File: src/rtl/z4_serial_addsub.sv
// Digit-serial W-bit adder/subtractor: D bits per clock, LSB digit first,
// with valid/ready handshakes on operand and result sides.
module z4_serial_addsub #(
    parameter int W = 3,
    parameter int D = 1
) (
    input  logic         clk,
    input  logic         rst,
    input  logic         in_valid,
    output logic         in_ready,
    input  logic [W-1:0] a,
    input  logic [W-1:0] b,
    input  logic         cin,
    input  logic         sub,
    output logic         out_valid,
    input  logic         out_ready,
    output logic [W-1:0] sum,
    output logic         cout
);

    localparam int N  = W / D;
    localparam int CW = (N > 1) ? $clog2(N) : 1;

    generate
        if (W < 1 || (W % D) != 0) begin : g_param_check
            $error("z4_serial_addsub: W must be >= 1 and a multiple of D");
        end
    endgenerate

    typedef enum logic [1:0] {IDLE, RUN, DONE} state_t;

    state_t        state_q, state_d;
    logic [CW-1:0] cnt_q, cnt_d;
    logic [W-1:0]  a_q, a_d;
    logic [W-1:0]  b_q, b_d;
    logic          carry_q, carry_d;
    logic [W-1:0]  sum_q, sum_d;
    logic          cout_q, cout_d;
    logic [D:0]    digit;

    function automatic logic [D:0] digit_add(input logic [D-1:0] x,
                                             input logic [D-1:0] y,
                                             input logic         c);
        return {1'b0, x} + {1'b0, y} + {{D{1'b0}}, c};
    endfunction

    always_comb begin
        state_d   = state_q;
        cnt_d     = cnt_q;
        a_d       = a_q;
        b_d       = b_q;
        carry_d   = carry_q;
        sum_d     = sum_q;
        cout_d    = cout_q;
        in_ready  = 1'b0;
        out_valid = 1'b0;
        digit     = digit_add(a_q[int'(cnt_q) * D +: D], b_q[int'(cnt_q) * D +: D], carry_q);

        case (state_q)
            IDLE: begin
                in_ready = !rst;
                if (in_valid) begin
                    // Subtraction is folded into the operands: invert b, seed carry with ~borrow.
                    a_d     = a;
                    b_d     = b ^ {W{sub}};
                    carry_d = cin ^ sub;
                    cnt_d   = '0;
                    state_d = RUN;
                end
            end
            RUN: begin
                sum_d[int'(cnt_q) * D +: D] = digit[D-1:0];
                carry_d = digit[D];
                if (cnt_q == CW'(N - 1)) begin
                    cout_d  = digit[D];
                    state_d = DONE;
                end else begin
                    cnt_d = cnt_q + 1'b1;
                end
            end
            DONE: begin
                out_valid = 1'b1;
                if (out_ready) begin
                    state_d = IDLE;
                end
            end
            default: state_d = IDLE;
        endcase
    end

    always_ff @(posedge clk) begin
        if (rst) begin
            state_q <= IDLE;
            cnt_q   <= '0;
            sum_q   <= '0;
            cout_q  <= 1'b0;
        end else begin
            state_q <= state_d;
            cnt_q   <= cnt_d;
            sum_q   <= sum_d;
            cout_q  <= cout_d;
        end
    end

    // Operand and carry registers are only meaningful in RUN, so they carry no reset.
    always_ff @(posedge clk) begin
        a_q     <= a_d;
        b_q     <= b_d;
        carry_q <= carry_d;
    end

    assign sum  = sum_q;
    assign cout = cout_q;

endmodule
File: config.mk
export PLATFORM = asap7
export DESIGN_NAME = z4_serial_addsub
export DESIGN_NICKNAME = d
export VERILOG_FILES = /design/src/rtl/z4_serial_addsub.sv
export SDC_FILE = /design/constraint.sdc
export NUM_CORES = 1
export LEC_CHECK = 0
export BUFFER_PORTS_ARGS = -buffer_cell BUFx2_ASAP7_75t_R
export CAP_MARGIN = 0
export CORE_UTILIZATION = 53
export CORNER = WC
export DETAILED_ROUTE_END_ITERATION = 12
export GPL_TIMING_DRIVEN = 0
export PLACE_DENSITY_LB_ADDON = 0.15
export SLEW_MARGIN = 40
export SYNTH_ARGS = -nofsm -noshare
export SYNTH_HDL_FRONTEND = slang
export SYNTH_SLANG_ARGS = --single-unit
export TNS_END_PERCENT = 1
File: constraint.sdc
# times in ps, capacitances in fF
create_clock -name clk -period 430 [get_ports clk]
set_input_delay 86 -clock clk [delete_from_list [all_inputs] [get_ports clk]]
set_output_delay 86 -clock clk [all_outputs]
set_load 2 [all_outputs]
# After elaboration in Yosys (flattened, before gate mapping)
# Cells that the tools add are included.
[totals]
out_inout_bits = 6
input_bits = 12
elab_cells = 46
regBits = 15
[op_classes]
n_mux = 14
bitwise = 2
eq_ne = 7
reduce_logical = 9
addsub = 3
n_shift = 2
n_lt_le_gt_ge = 2
[op_table]
columns = ["cell", "n"]
rows = [
  ["$mux W2", 5],
  ["$ne A2 B2 Y1 const B", 4],
  ["$pmux W2 S3", 1],
  ["$reduce_and A2 Y1", 3],
  ["$reduce_and A3 Y1", 2],
  ["$shiftx A3 B3 Y1", 2],
  ["$eq A2 B2 Y1 const B", 2],
  ["$mux W1", 4],
  ["$pmux W2 S2", 1],
  ["$bwmux W3", 1],
  ["$lt A2 B3 Y1 const B", 1],
  ["$xor A3 B3 Y3", 1],
  ["$add A1 B1 Y2", 1],
  ["$add A2 B1 Y2", 1],
  ["$add A2 B1 Y2 const B", 1],
  ["$demux W1 S2", 1],
  ["$eq A2 B1 Y1 const B", 1],
  ["$ge A2 B1 Y1 const B", 1],
  ["$logic_not A2 Y1", 1],
  ["$pmux W1 S2", 1],
  ["$reduce_bool A2 Y1", 1],
  ["$logic_and A1 B1 Y1", 1],
  ["$logic_not A1 Y1", 1],
  ["$xor A1 B1 Y1", 1],
]

# Longest topological paths before layout
# Gate-level depths: netlist of the first run.
[logic_depth]
depth_word = 5
mapped_depth = 7
ltp_nobuf = 7

# Worst setup path after synthesis of the first run
# Ideal clock, no wire load.
[synth_path]
path_kind = "register to register"
from = "register cnt_q[1]"
to = "register sum_q[2] (netlist: sum[2])"
slack_ps = 26.9
path_stages_with_launch = 8
required_time_ps = 403.2
path_buffers = 1
setup_ps = 26.8
arrival_ps = 376.2
synth_period_minus_slack_ps = 403.1
path_cell_list = "DFFHQNx1 NAND2x1 OA211x2 AO21x1 FAx1 INVx1 OA211x2 BUFx6f"
[synth_via]
elab_chain_len = 5
elab_cells_between_ends = 10
cone_classes = "add/sub (2); order compare (2); shift (2); mux (3); reduce/logical (1)"
[synth_rtl]
columns = ["element", "line_no", "text"]
rows = [
  ["start, declared", "33", "logic [CW-1:0] cnt_q, cnt_d;"],
  ["start signal, assigned", "99", "cnt_q <= cnt_d;"],
  ["branches (longest 4 deep; another with $add A1 B1 Y2)", "n/a", ""],
  ["$bwmux W3 (*)", "72", "sum_d[int'(cnt_q) * D +: D] = digit[D-1:0];"],
  ["end signal, assigned", "100", "sum_q <= sum_d;"],
  ["end, declared", "37", "logic [W-1:0] sum_q, sum_d;"],
]
# Every way passes the cells marked *.
# A chain may end at the register's enable or synchronous reset.

# Worst setup path in the final report of the first run
[layout_path]
from = "register cnt_q[0]"
to = "register sum_q[0] (netlist: sum[0])"
# Same word-level chain as after synthesis.

==> run_results.csv, run 1 <==
group,metric,value,unit
finish,area_growth,21.9,%
timing,post-route-period-util,95.3,%
logic_synthesis,yosysSeqAreaShare,38.7,%
routing,viasPerCell,5.31,
finish,drive_above_1_share,48.6,%
place,numPortBuffers,17,
timing,slew_violations,0,
logic_synthesis,ys_ff_latch,15,
logic_synthesis,synthArstFlopShare,0,%
cts,holdBufCountCts,0,
cts,post_cts_resized,0,
run_status,status,"finished, final reports clean",
logic_synthesis,synthTopCellsByArea,"DFFHQNx1, NAND2x1, OA211x2, AO21x1, OA21x2",
floorplan,core-area,19.8,um^2
logic_synthesis,synthesis.nets,101,
timing,final-hold-violation-count,0,
timing,fmax,2.44,GHz
finish,final_core_utilization,69.5,%
critical_path,cp_max_fo,6,
floorplan,initial_core_util,57.0,%
floorplan,die_h,6.62,um
place,hpwl,133,um
cts,clockRootBuffer,"BUFx2",
pwr,ir_worst_vdd,2.08,mV
place,dp_slack,3.27,ps
floorplan,io_pins,18,
cts,cts_tree,"built",
floorplan,fp.dieW,6.62,um
cts,cts_setup_buffers,0,
timing,grt_setup_unrepaired,"no",
routing,routed_wl,166,um
cts,htree_levels,1,
timing,setup_tns,0,ps
flow_run,drv_cap,0,
logic_synthesis,synth_top_area_cell,"DFFHQNx1",
timing,fin_worst_skew,4.78,ps
finish,fillers,124,
routing,first_pass_iters,2,
routing,vias,749,
critical_path,crit_path_start_kind,"flip-flop",
critical_path,arrival,460,ps
logic_synthesis,synth_ff_type,"DFFHQNx1",
timing,setup_violations,0,
routing,drt-initial-drc-count,25,
critical_path,worstSetupPathType,"flip-flop to flip-flop",
pwr,p_leak,0.172,uW
critical_path,crit_path_end_kind,"flip-flop",
hold_path,hp-class,"input pin to flip-flop",
logic_synthesis,syn-cell-area,11.3,um^2
finish,final_nets,123,
global_route,grtUsageTotal,5.43,%
timing,setup_slack,20.0,ps
cts,cts_buffers,3,
finish,final_common_cell,"BUFx2",
global_route,grt_overflow,0,
cts,insertion_delay,63,ps
global_route,grt_pass1_wl,295,um
finish,n_antenna_cell,0,
global_route,grt_max_degree,11,
cts,clock_path_buffers,2,
finish,final_cell_mix,"BUFx2, DFFHQNx1, INVx1, NAND2x1, AO21x1",
logic_synthesis,synth_top_area_share,38.7,%
routing,ant_nets,0,
logic_synthesis,synth.distinct_cells,23,
pwr,total_power,79.5,uW
logic_synthesis,synth_warnings,1,
cts,clock-sinks,15,
cts,clkTransAtPathRegs,40,ps
routing,wire_per_inst,1.18,um
floorplan,die-area,43.8,um^2
floorplan,row_count,16,
routing,remaining_drc_errors,0,
logic_synthesis,syn_avg_cell_area,0.128,um^2
logic_synthesis,netlist_instances,88,
critical_path,cp.required,480,ps
pwr,power_density,5770,mW/mm^2
timing,max_slew_margin,73.3,%
timing,finalCriticalPeriod,410,ps
place,gp_congestion,0.464,
timing,worst_slew_pin_slew,85.4,ps
global_route,grt_pass1_vias,755,
[power by group]
part           total (uW)  switching (uW)  internal [uW]
sequential           40.0            2.43           37.5
clock                17.4            10.1           7.35
combinational        22.0            9.74           12.2
total                79.5            22.2           57.0
[layout make-up]
class                      count  area [um^2]  share of cell area (%)
tap                           32        0.933                    6.77
clock buffer                   4        0.292                    2.12
inverter                      14        0.671                    4.87
multi-input combinational     53         5.55                    40.3
buffer                         6        0.700                    5.08
sequential                    15         4.39                    31.9
timing repair buffer          17         1.24                    8.99
[stage by stage]
stage / cell area (um^2) / hold slack, ps / cells
floorplan: 11.3 / 77.3 / 88
global placement: 13.5 / 101 / 137
detailed placement: 13.5 / 101 / 137
CTS: 13.8 / 42.8 / 141
global route: 13.8 / 40.7 / 141
finish: 13.8 / 42.3 / 141
[cells in the mapped netlist (2+ instances only)]
| master | instances |
|---|---|
| DFFHQNx1 | 15 |
| OA21x2 | 5 |
| INVx2 | 2 |
| NOR2x1 | 5 |
| OR4x2 | 3 |
| AO21x1 | 7 |
| NAND2x1 | 9 |
| INVx1 | 11 |
| OA211x2 | 6 |
| AND2x2 | 2 |
| BUFx3 | 3 |
| BUFx6f | 3 |
| OR3x1 | 4 |
| AND3x1 | 2 |
| XOR2x2 | 3 |
[state kept, by name, indices dropped and copies added, names as in the netlist]
signal,count
carry_q,1
sum,3
state_q,2
a_q,3
b_q,3
cnt_q,2
cout,1
[metal layers]
metal / vias up / wire length, um / GRT usage, %
M1: 326 / - / -
M2: 377 / 70 / 12.0
M3: 33 / 69 / 9.06
M4: 13 / 15 / 2.75
M5: 0 / 11 / 3.21
M6: 0 / 0 / 0
M7: - / 0 / 0
[worst paths after layout]
path	start	to	slack (ps)	depth (start not counted)
worst min register to register	b_q[2]	b_q[2]	101	2
worst max-delay path	cnt_q[0]	sum[0]	20	6
worst max register to register	cnt_q[0]	sum[0]	20	6
worst min-delay path	rst	cnt_q[1]	42	2
[critical path, stage by stage (launching register included)]
cell	delay, ps
DFFHQNx1	113
OA211x2	77
AO21x1	42
FAx1	66
INVx1	30
OA211x2	44
BUFx3	24
[cells by family after synthesis]
family          share of synthesized area, %
simple gates                            22.5
compound gates                          19.2
buf+inv                                 12.1
flops                                   38.7
xor+xnor                                5.68
fa+ha+maj                               1.81
No activity file was read; power rests on OpenSTA's default activity.
==> run 2, diff against run 1 <==
- CORE_MARGIN: default -> 3
==> run 2 against run 1 <==
Effect of this change: via count grew 1.1%; largest power group unchanged; largest cell class unchanged; worst hold slack lost 0.26 ps; total power grew 0.32%; utilization grew 1.1 points; maximum frequency grew 0.24%.
==> run_results.csv, run 2 (same netlist as run 1, synthesis figures left out) <==
group,metric,value,unit
run_status,status,"finished, final reports clean",
cts,htree_levels,1,
cts,clock-sinks,15,
floorplan,initial_core_util,57.0,%
finish,area_growth,23.9,%
place,gp_congestion,0.451,
critical_path,cp-startpoint,"cnt_q[1]",
cts,cts_buffers,3,
place,numPortBuffers,17,
critical_path,crit_path_start_kind,"flip-flop",
routing,routed_wl,197,um
routing,vias,757,
global_route,grt_max_degree,11,
floorplan,io_pins,18,
critical_path,worstSetupPathType,"flip-flop to flip-flop",
place,hpwl,162,um
pwr,internal_power,57.4,uW
timing,setup_tns,0,ps
timing,post-route-period-util,95.1,%
critical_path,arrival,458,ps
routing,ant_nets,0,
global_route,grtUsageTotal,2.15,%
global_route,grt_pass1_wl,299,um
pwr,switching_power,22.1,uW
pwr,sw_frac_of_total,27.8,%
pwr,power_density,5690,mW/mm^2
finish,fillers,115,
pwr,p_leak,0.175,uW
critical_path,cp_max_fo,8,
cts,clkTransAtPathRegs,40,ps
pwr,clockPowerShare,21.6,%
critical_path,crit_path_end_kind,"flip-flop",
finish,final_cell_mix,"BUFx2, DFFHQNx1, INVx1, NAND2x1, AO21x1",
critical_path,rr_startpoint,"cnt_q[1]",
floorplan,die_h,10.6,um
routing,wire_per_inst,1.37,um
timing,worst_slew_pin_slew,85.8,ps
cts,insertion_delay,62,ps
routing,remaining_drc_errors,0,
cts,holdBufCountCts,0,
cts,cts_tree,"built",
finish,final_common_cell,"BUFx2",
timing,final-hold-violation-count,0,
timing,finalCriticalPeriod,409,ps
pwr,ir_worst_vdd,2.07,mV
timing,slew_violations,0,
pwr,seqPwrFrac,50.1,%
cts,clockRootBuffer,"BUFx2",
flow_run,drv_cap,0,
floorplan,core-area,19.8,um^2
routing,first_pass_iters,2,
finish,final_nets,126,
critical_path,cp.required,479,ps
global_route,grt_pass1_vias,670,
hold_path,hp-class,"input pin to flip-flop",
timing,setup_violations,0,
routing,viasPerCell,5.26,
cts,clock_path_buffers,2,
floorplan,fp.dieW,10.6,um
timing,max_slew_margin,73.2,%
floorplan,row_count,16,
timing,fin_worst_skew,4.39,ps
finish,final_core_utilization,70.6,%
timing,fmax,2.45,GHz
floorplan,die-area,113,um^2
place,dp_cells,137,
hold_path,hold_path_startpoint,"rst",
timing,grt_setup_unrepaired,"no",
pwr,comb_power_share,28.3,%
routing,drt-initial-drc-count,16,
global_route,grt_overflow,0,
finish,n_antenna_cell,0,
finish,final_cells,144,
finish,drive_above_1_share,50.0,%
==> run 2: cell count changes in the layout (fill, tap and decap cells not counted) <==
cell	delta
BUFx2	+3
==> run 2: layout make-up <==
cell class,instances,area (um^2),share of cell area [%]
Buffer,6,0.700,5.00
Tap cell,32,0.933,6.67
Timing Repair Buffer,20,1.46,10.4
Multi-Input combinational cell,53,5.55,39.7
Sequential cell,15,4.39,31.4
Clock buffer,4,0.292,2.08
Inverter,14,0.671,4.79
==> run 2: worst max-delay path: stages, from the launching register on <==
cell      delay (ps)
DFFHQNx2         126
OA211x2           63
AO21x1            42
FAx1              66
INVx1             30
OA211x2           44
BUFx3             24
==> run 2: worst paths after layout <==
path                                  to  slack [ps]  cells past startpoint
worst max-delay path              sum[1]          21                      6
worst min-delay path            cnt_q[1]          42                      2
worst max register to register    sum[1]          21                      6
worst min register to register    b_q[2]         100                      2
==> run 2: metrics by stage <==
step | hold slack (ps) | instance area, um^2 | power (uW) | setup slack, ps
final | 42.1 | 14.0 | 79.7 | 21.0
after global routing | 39.2 | 14.0 | 83.0 | 1.76
after CTS | 42.7 | 13.8 | 79.8 | 4.15
after detailed placement | 101 | 13.5 | 63.4 | 3.55
after global placement | 101 | 13.5 | 63.2 | 3.88
after floorplan | 77.3 | 11.3 | 59.2 | 26.9
==> run 2: metal layers <==
layer  GRT usage [%]  vias to the layer above  routed length (um)
M1                 -                      332                   -
M2              4.55                      374                  76
M3              3.20                       36                  78
M4              1.69                       15                  25
M5              1.30                        0                  17
M6                 0                        0                   0
M7                 0                        -                   0
==> run 2: power by group through the flow <==
stage / registers (uW) / logic, uW / clock network, uW
3_3_place_gp: 41.3 / 22.0 / 0
3_5_place_dp: 41.3 / 22.1 / 0
6_report: 39.9 / 22.5 / 17.2
5_1_grt: 40.1 / 23.9 / 18.9
2_1_floorplan: 41.0 / 18.3 / 0
4_1_cts: 40.0 / 22.2 / 17.6
==> run 2: what timing repair did <==
| action | CTS | global route |
|---|---|---|
| gates resized for setup | 0 | 1 |
| endpoints found under the hold margin | 0 | 0 |
| endpoints found under the setup margin | 0 | 3 |
| setup buffers | 0 | 3 |
==> run 3, diff against run 2 <==
- ABC_AREA: default -> 1
- CORE_UTILIZATION: 53 -> 54
==> run 3 against run 2 <==
Effect of this change: count of clock-buffer cells in the layout unchanged; sequential share of layout area shrank 2.5 points; highest routed layer unchanged; largest cell class unchanged; design area up 8.6%.
==> run_results.csv, run 3 <==
group,metric,value,unit
run_status,status,"finished, final reports clean",
hold_path,hp-class,"input pin to flip-flop",
global_route,grt_pass1_wl,353,um
timing,post-route-period-util,90.7,%
timing,setup_tns,0,ps
routing,drt-initial-drc-count,4,
critical_path,crit_path_end_kind,"flip-flop",
pwr,ir_worst_vdd,2.13,mV
place,gp_congestion,0.467,
logic_synthesis,netlist_instances,94,
timing,worst_slew_pin_slew,104,ps
critical_path,worstSetupPathType,"flip-flop to flip-flop",
timing,setup_violations,0,
place,dp_slack,7.33,ps
timing,fin_worst_skew,4.91,ps
critical_path,cp_slowest_stage_delay,87,ps
routing,first_pass_iters,2,
flow_run,drv_cap,0,
finish,final_cell_mix,"BUFx2, DFFHQNx1, NAND2x1",
logic_synthesis,synth_top_area_share,34.7,%
routing,dr_wl_m3,79,um
global_route,grtUsageTotal,2.30,%
critical_path,rrSetupSlack,40,ps
logic_synthesis,synth_top_area_cell,"DFFHQNx1",
routing,viasPerCell,5.12,
critical_path,cp_num_buf_inv,3,
logic_synthesis,synthesis.nets,107,
critical_path,crit_path_top_delay_cell,"DFFHQNx1",
cts,cts_buffers,3,
routing,routed_wl,205,um
logic_synthesis,yosysSeqAreaShare,34.7,%
pwr,p_leak,0.178,uW
global_route,grt_pass1_vias,758,
pwr,power_density,5570,mW/mm^2
routing,wire_per_inst,1.38,um
logic_synthesis,yosysMostFrequentCell,"DFFHQNx1",
cts,insertion_delay,63,ps
cts,clock_path_buffers,2,
place,numPortBuffers,16,
floorplan,core-area,22.1,um^2
timing,finalCriticalPeriod,390,ps
finish,final_common_cell,"BUFx2",
routing,ant_nets,0,
critical_path,arrival,432,ps
timing,whs,49.6,ps
timing,fmax,2.56,GHz
critical_path,crit_family,"buffers and inverters",
place,hpwl,176,um
timing,slew_violations,0,
floorplan,fp.dieW,10.8,um
routing,m2_length,89,um
logic_synthesis,syn-cell-area,12.6,um^2
logic_synthesis,synth_warnings,1,
critical_path,path_cells,"BUFx6f, BUFx4f, NAND2x1, AO32x1, FAx1, INVx1, NAND3x1, AOI21x1",
timing,max_slew_margin,67.5,%
cts,clockRootBuffer,"BUFx2",
timing,setup_slack,40.1,ps
cts,htree_levels,1,
critical_path,cp_max_fo,3,
finish,drive_above_1_share,43.5,%
floorplan,die_h,10.8,um
logic_synthesis,ys_ff_latch,15,
finish,stdcell_area,15.2,um^2
cts,clock-sinks,15,
critical_path,crit_path_start_kind,"flip-flop",
logic_synthesis,synthArstFlopShare,0,%
floorplan,row_count,17,
global_route,grt_max_degree,10,
global_route,grt_overflow,0,
logic_synthesis,synthTopCellsByArea,"DFFHQNx1, AOI21x1, NAND2x1, NOR2x1, NAND3x1",
logic_synthesis,synth_commonest_cells,"DFFHQNx1, NAND2x1, AOI21x1, INVx1, NOR2x1",
logic_synthesis,synth_ff_type,"DFFHQNx1",
cts,cts_tree,"built",
logic_synthesis,synth.distinct_cells,26,
logic_synthesis,syn_avg_cell_area,0.134,um^2
routing,remaining_drc_errors,0,
critical_path,cp.required,472,ps
finish,n_antenna_cell,0,
cts,holdBufCountCts,0,
finish,area_growth,20.6,%
floorplan,io_pins,18,
routing,dr_wl_m4,18,um
place,place_area,14.8,um^2
timing,final-hold-violation-count,0,
routing,vias,763,
floorplan,die-area,117,um^2
timing,grt_setup_unrepaired,"no",
finish,final_nets,129,
routing,top_layer,"M5",
floorplan,initial_core_util,57.2,%
cts,clkTransAtPathRegs,41,ps
-- run 3: layout make-up --
class	instances	area, um^2
sequential	15	4.39
multi-input combinational	59	6.79
timing repair buffer	19	1.43
tap	34	0.991
buffer	3	0.481
inverter	15	0.831
fill	130	6.85
clock buffer	4	0.292
-- run 3: routing by layer --
layer	up-vias	track usage, %
M2	386	5.09
M3	33	3.58
M7	-	0
M4	12	1.29
M1	332	-
M6	0	0
M5	0	1.47
-- run 3: final timing paths --
check / start / to / cells past startpoint
setup / recovery: cnt_q[0] / sum[0] / 8
hold / removal: rst / cnt_q[1] / 2
setup reg to reg: cnt_q[0] / sum[0] / 8
hold reg to reg: sum[1] / sum[1] / 1
-- run 3: power breakdown --
part / internal, uW / switching [uW]
combinational: 12.0 / 14.9
clock: 7.35 / 9.90
sequential: 37.9 / 2.47
-- run 3: logic make-up (layout without fill, tap and decap cells) --
family | Yosys count | count (layout) | share of synthesized area [%]
XOR/XNOR | 4 | 4 | 5.09
AND/OR/NAND/NOR | 32 | 32 | 27.9
buffers and inverters | 20 | 41 | 11.4
adder cells (fa/ha/maj) | 1 | 1 | 1.62
flip-flops | 15 | 15 | 34.7
AO/OA/AOI/OAI | 22 | 22 | 19.3
-- run 3: worst reg2reg max path, stage by stage, from the launching register on --
cell	delay, ps
DFFHQNx1	87
BUFx6f	36
BUFx4f	29
NAND2x1	17
AO32x1	47
FAx1	66
INVx1	42
NAND3x1	26
AOI21x1	20
-- run 3: timing repair --
action / in CTS / in global routing
resized for setup: 0 / 3
endpoints found under the setup margin: 0 / 3
setup buffers: 0 / 3
-- run 3: stage by stage --
stage | instances | power (uW) | utilization (%)
floorplan | 94 | 65.0 | -
global placement | 144 | 69.1 | 67.0
detailed placement | 144 | 69.3 | 67.0
CTS | 148 | 85.9 | 68.3
global route | 149 | 88.4 | 68.9
finish | 149 | 84.7 | 68.9
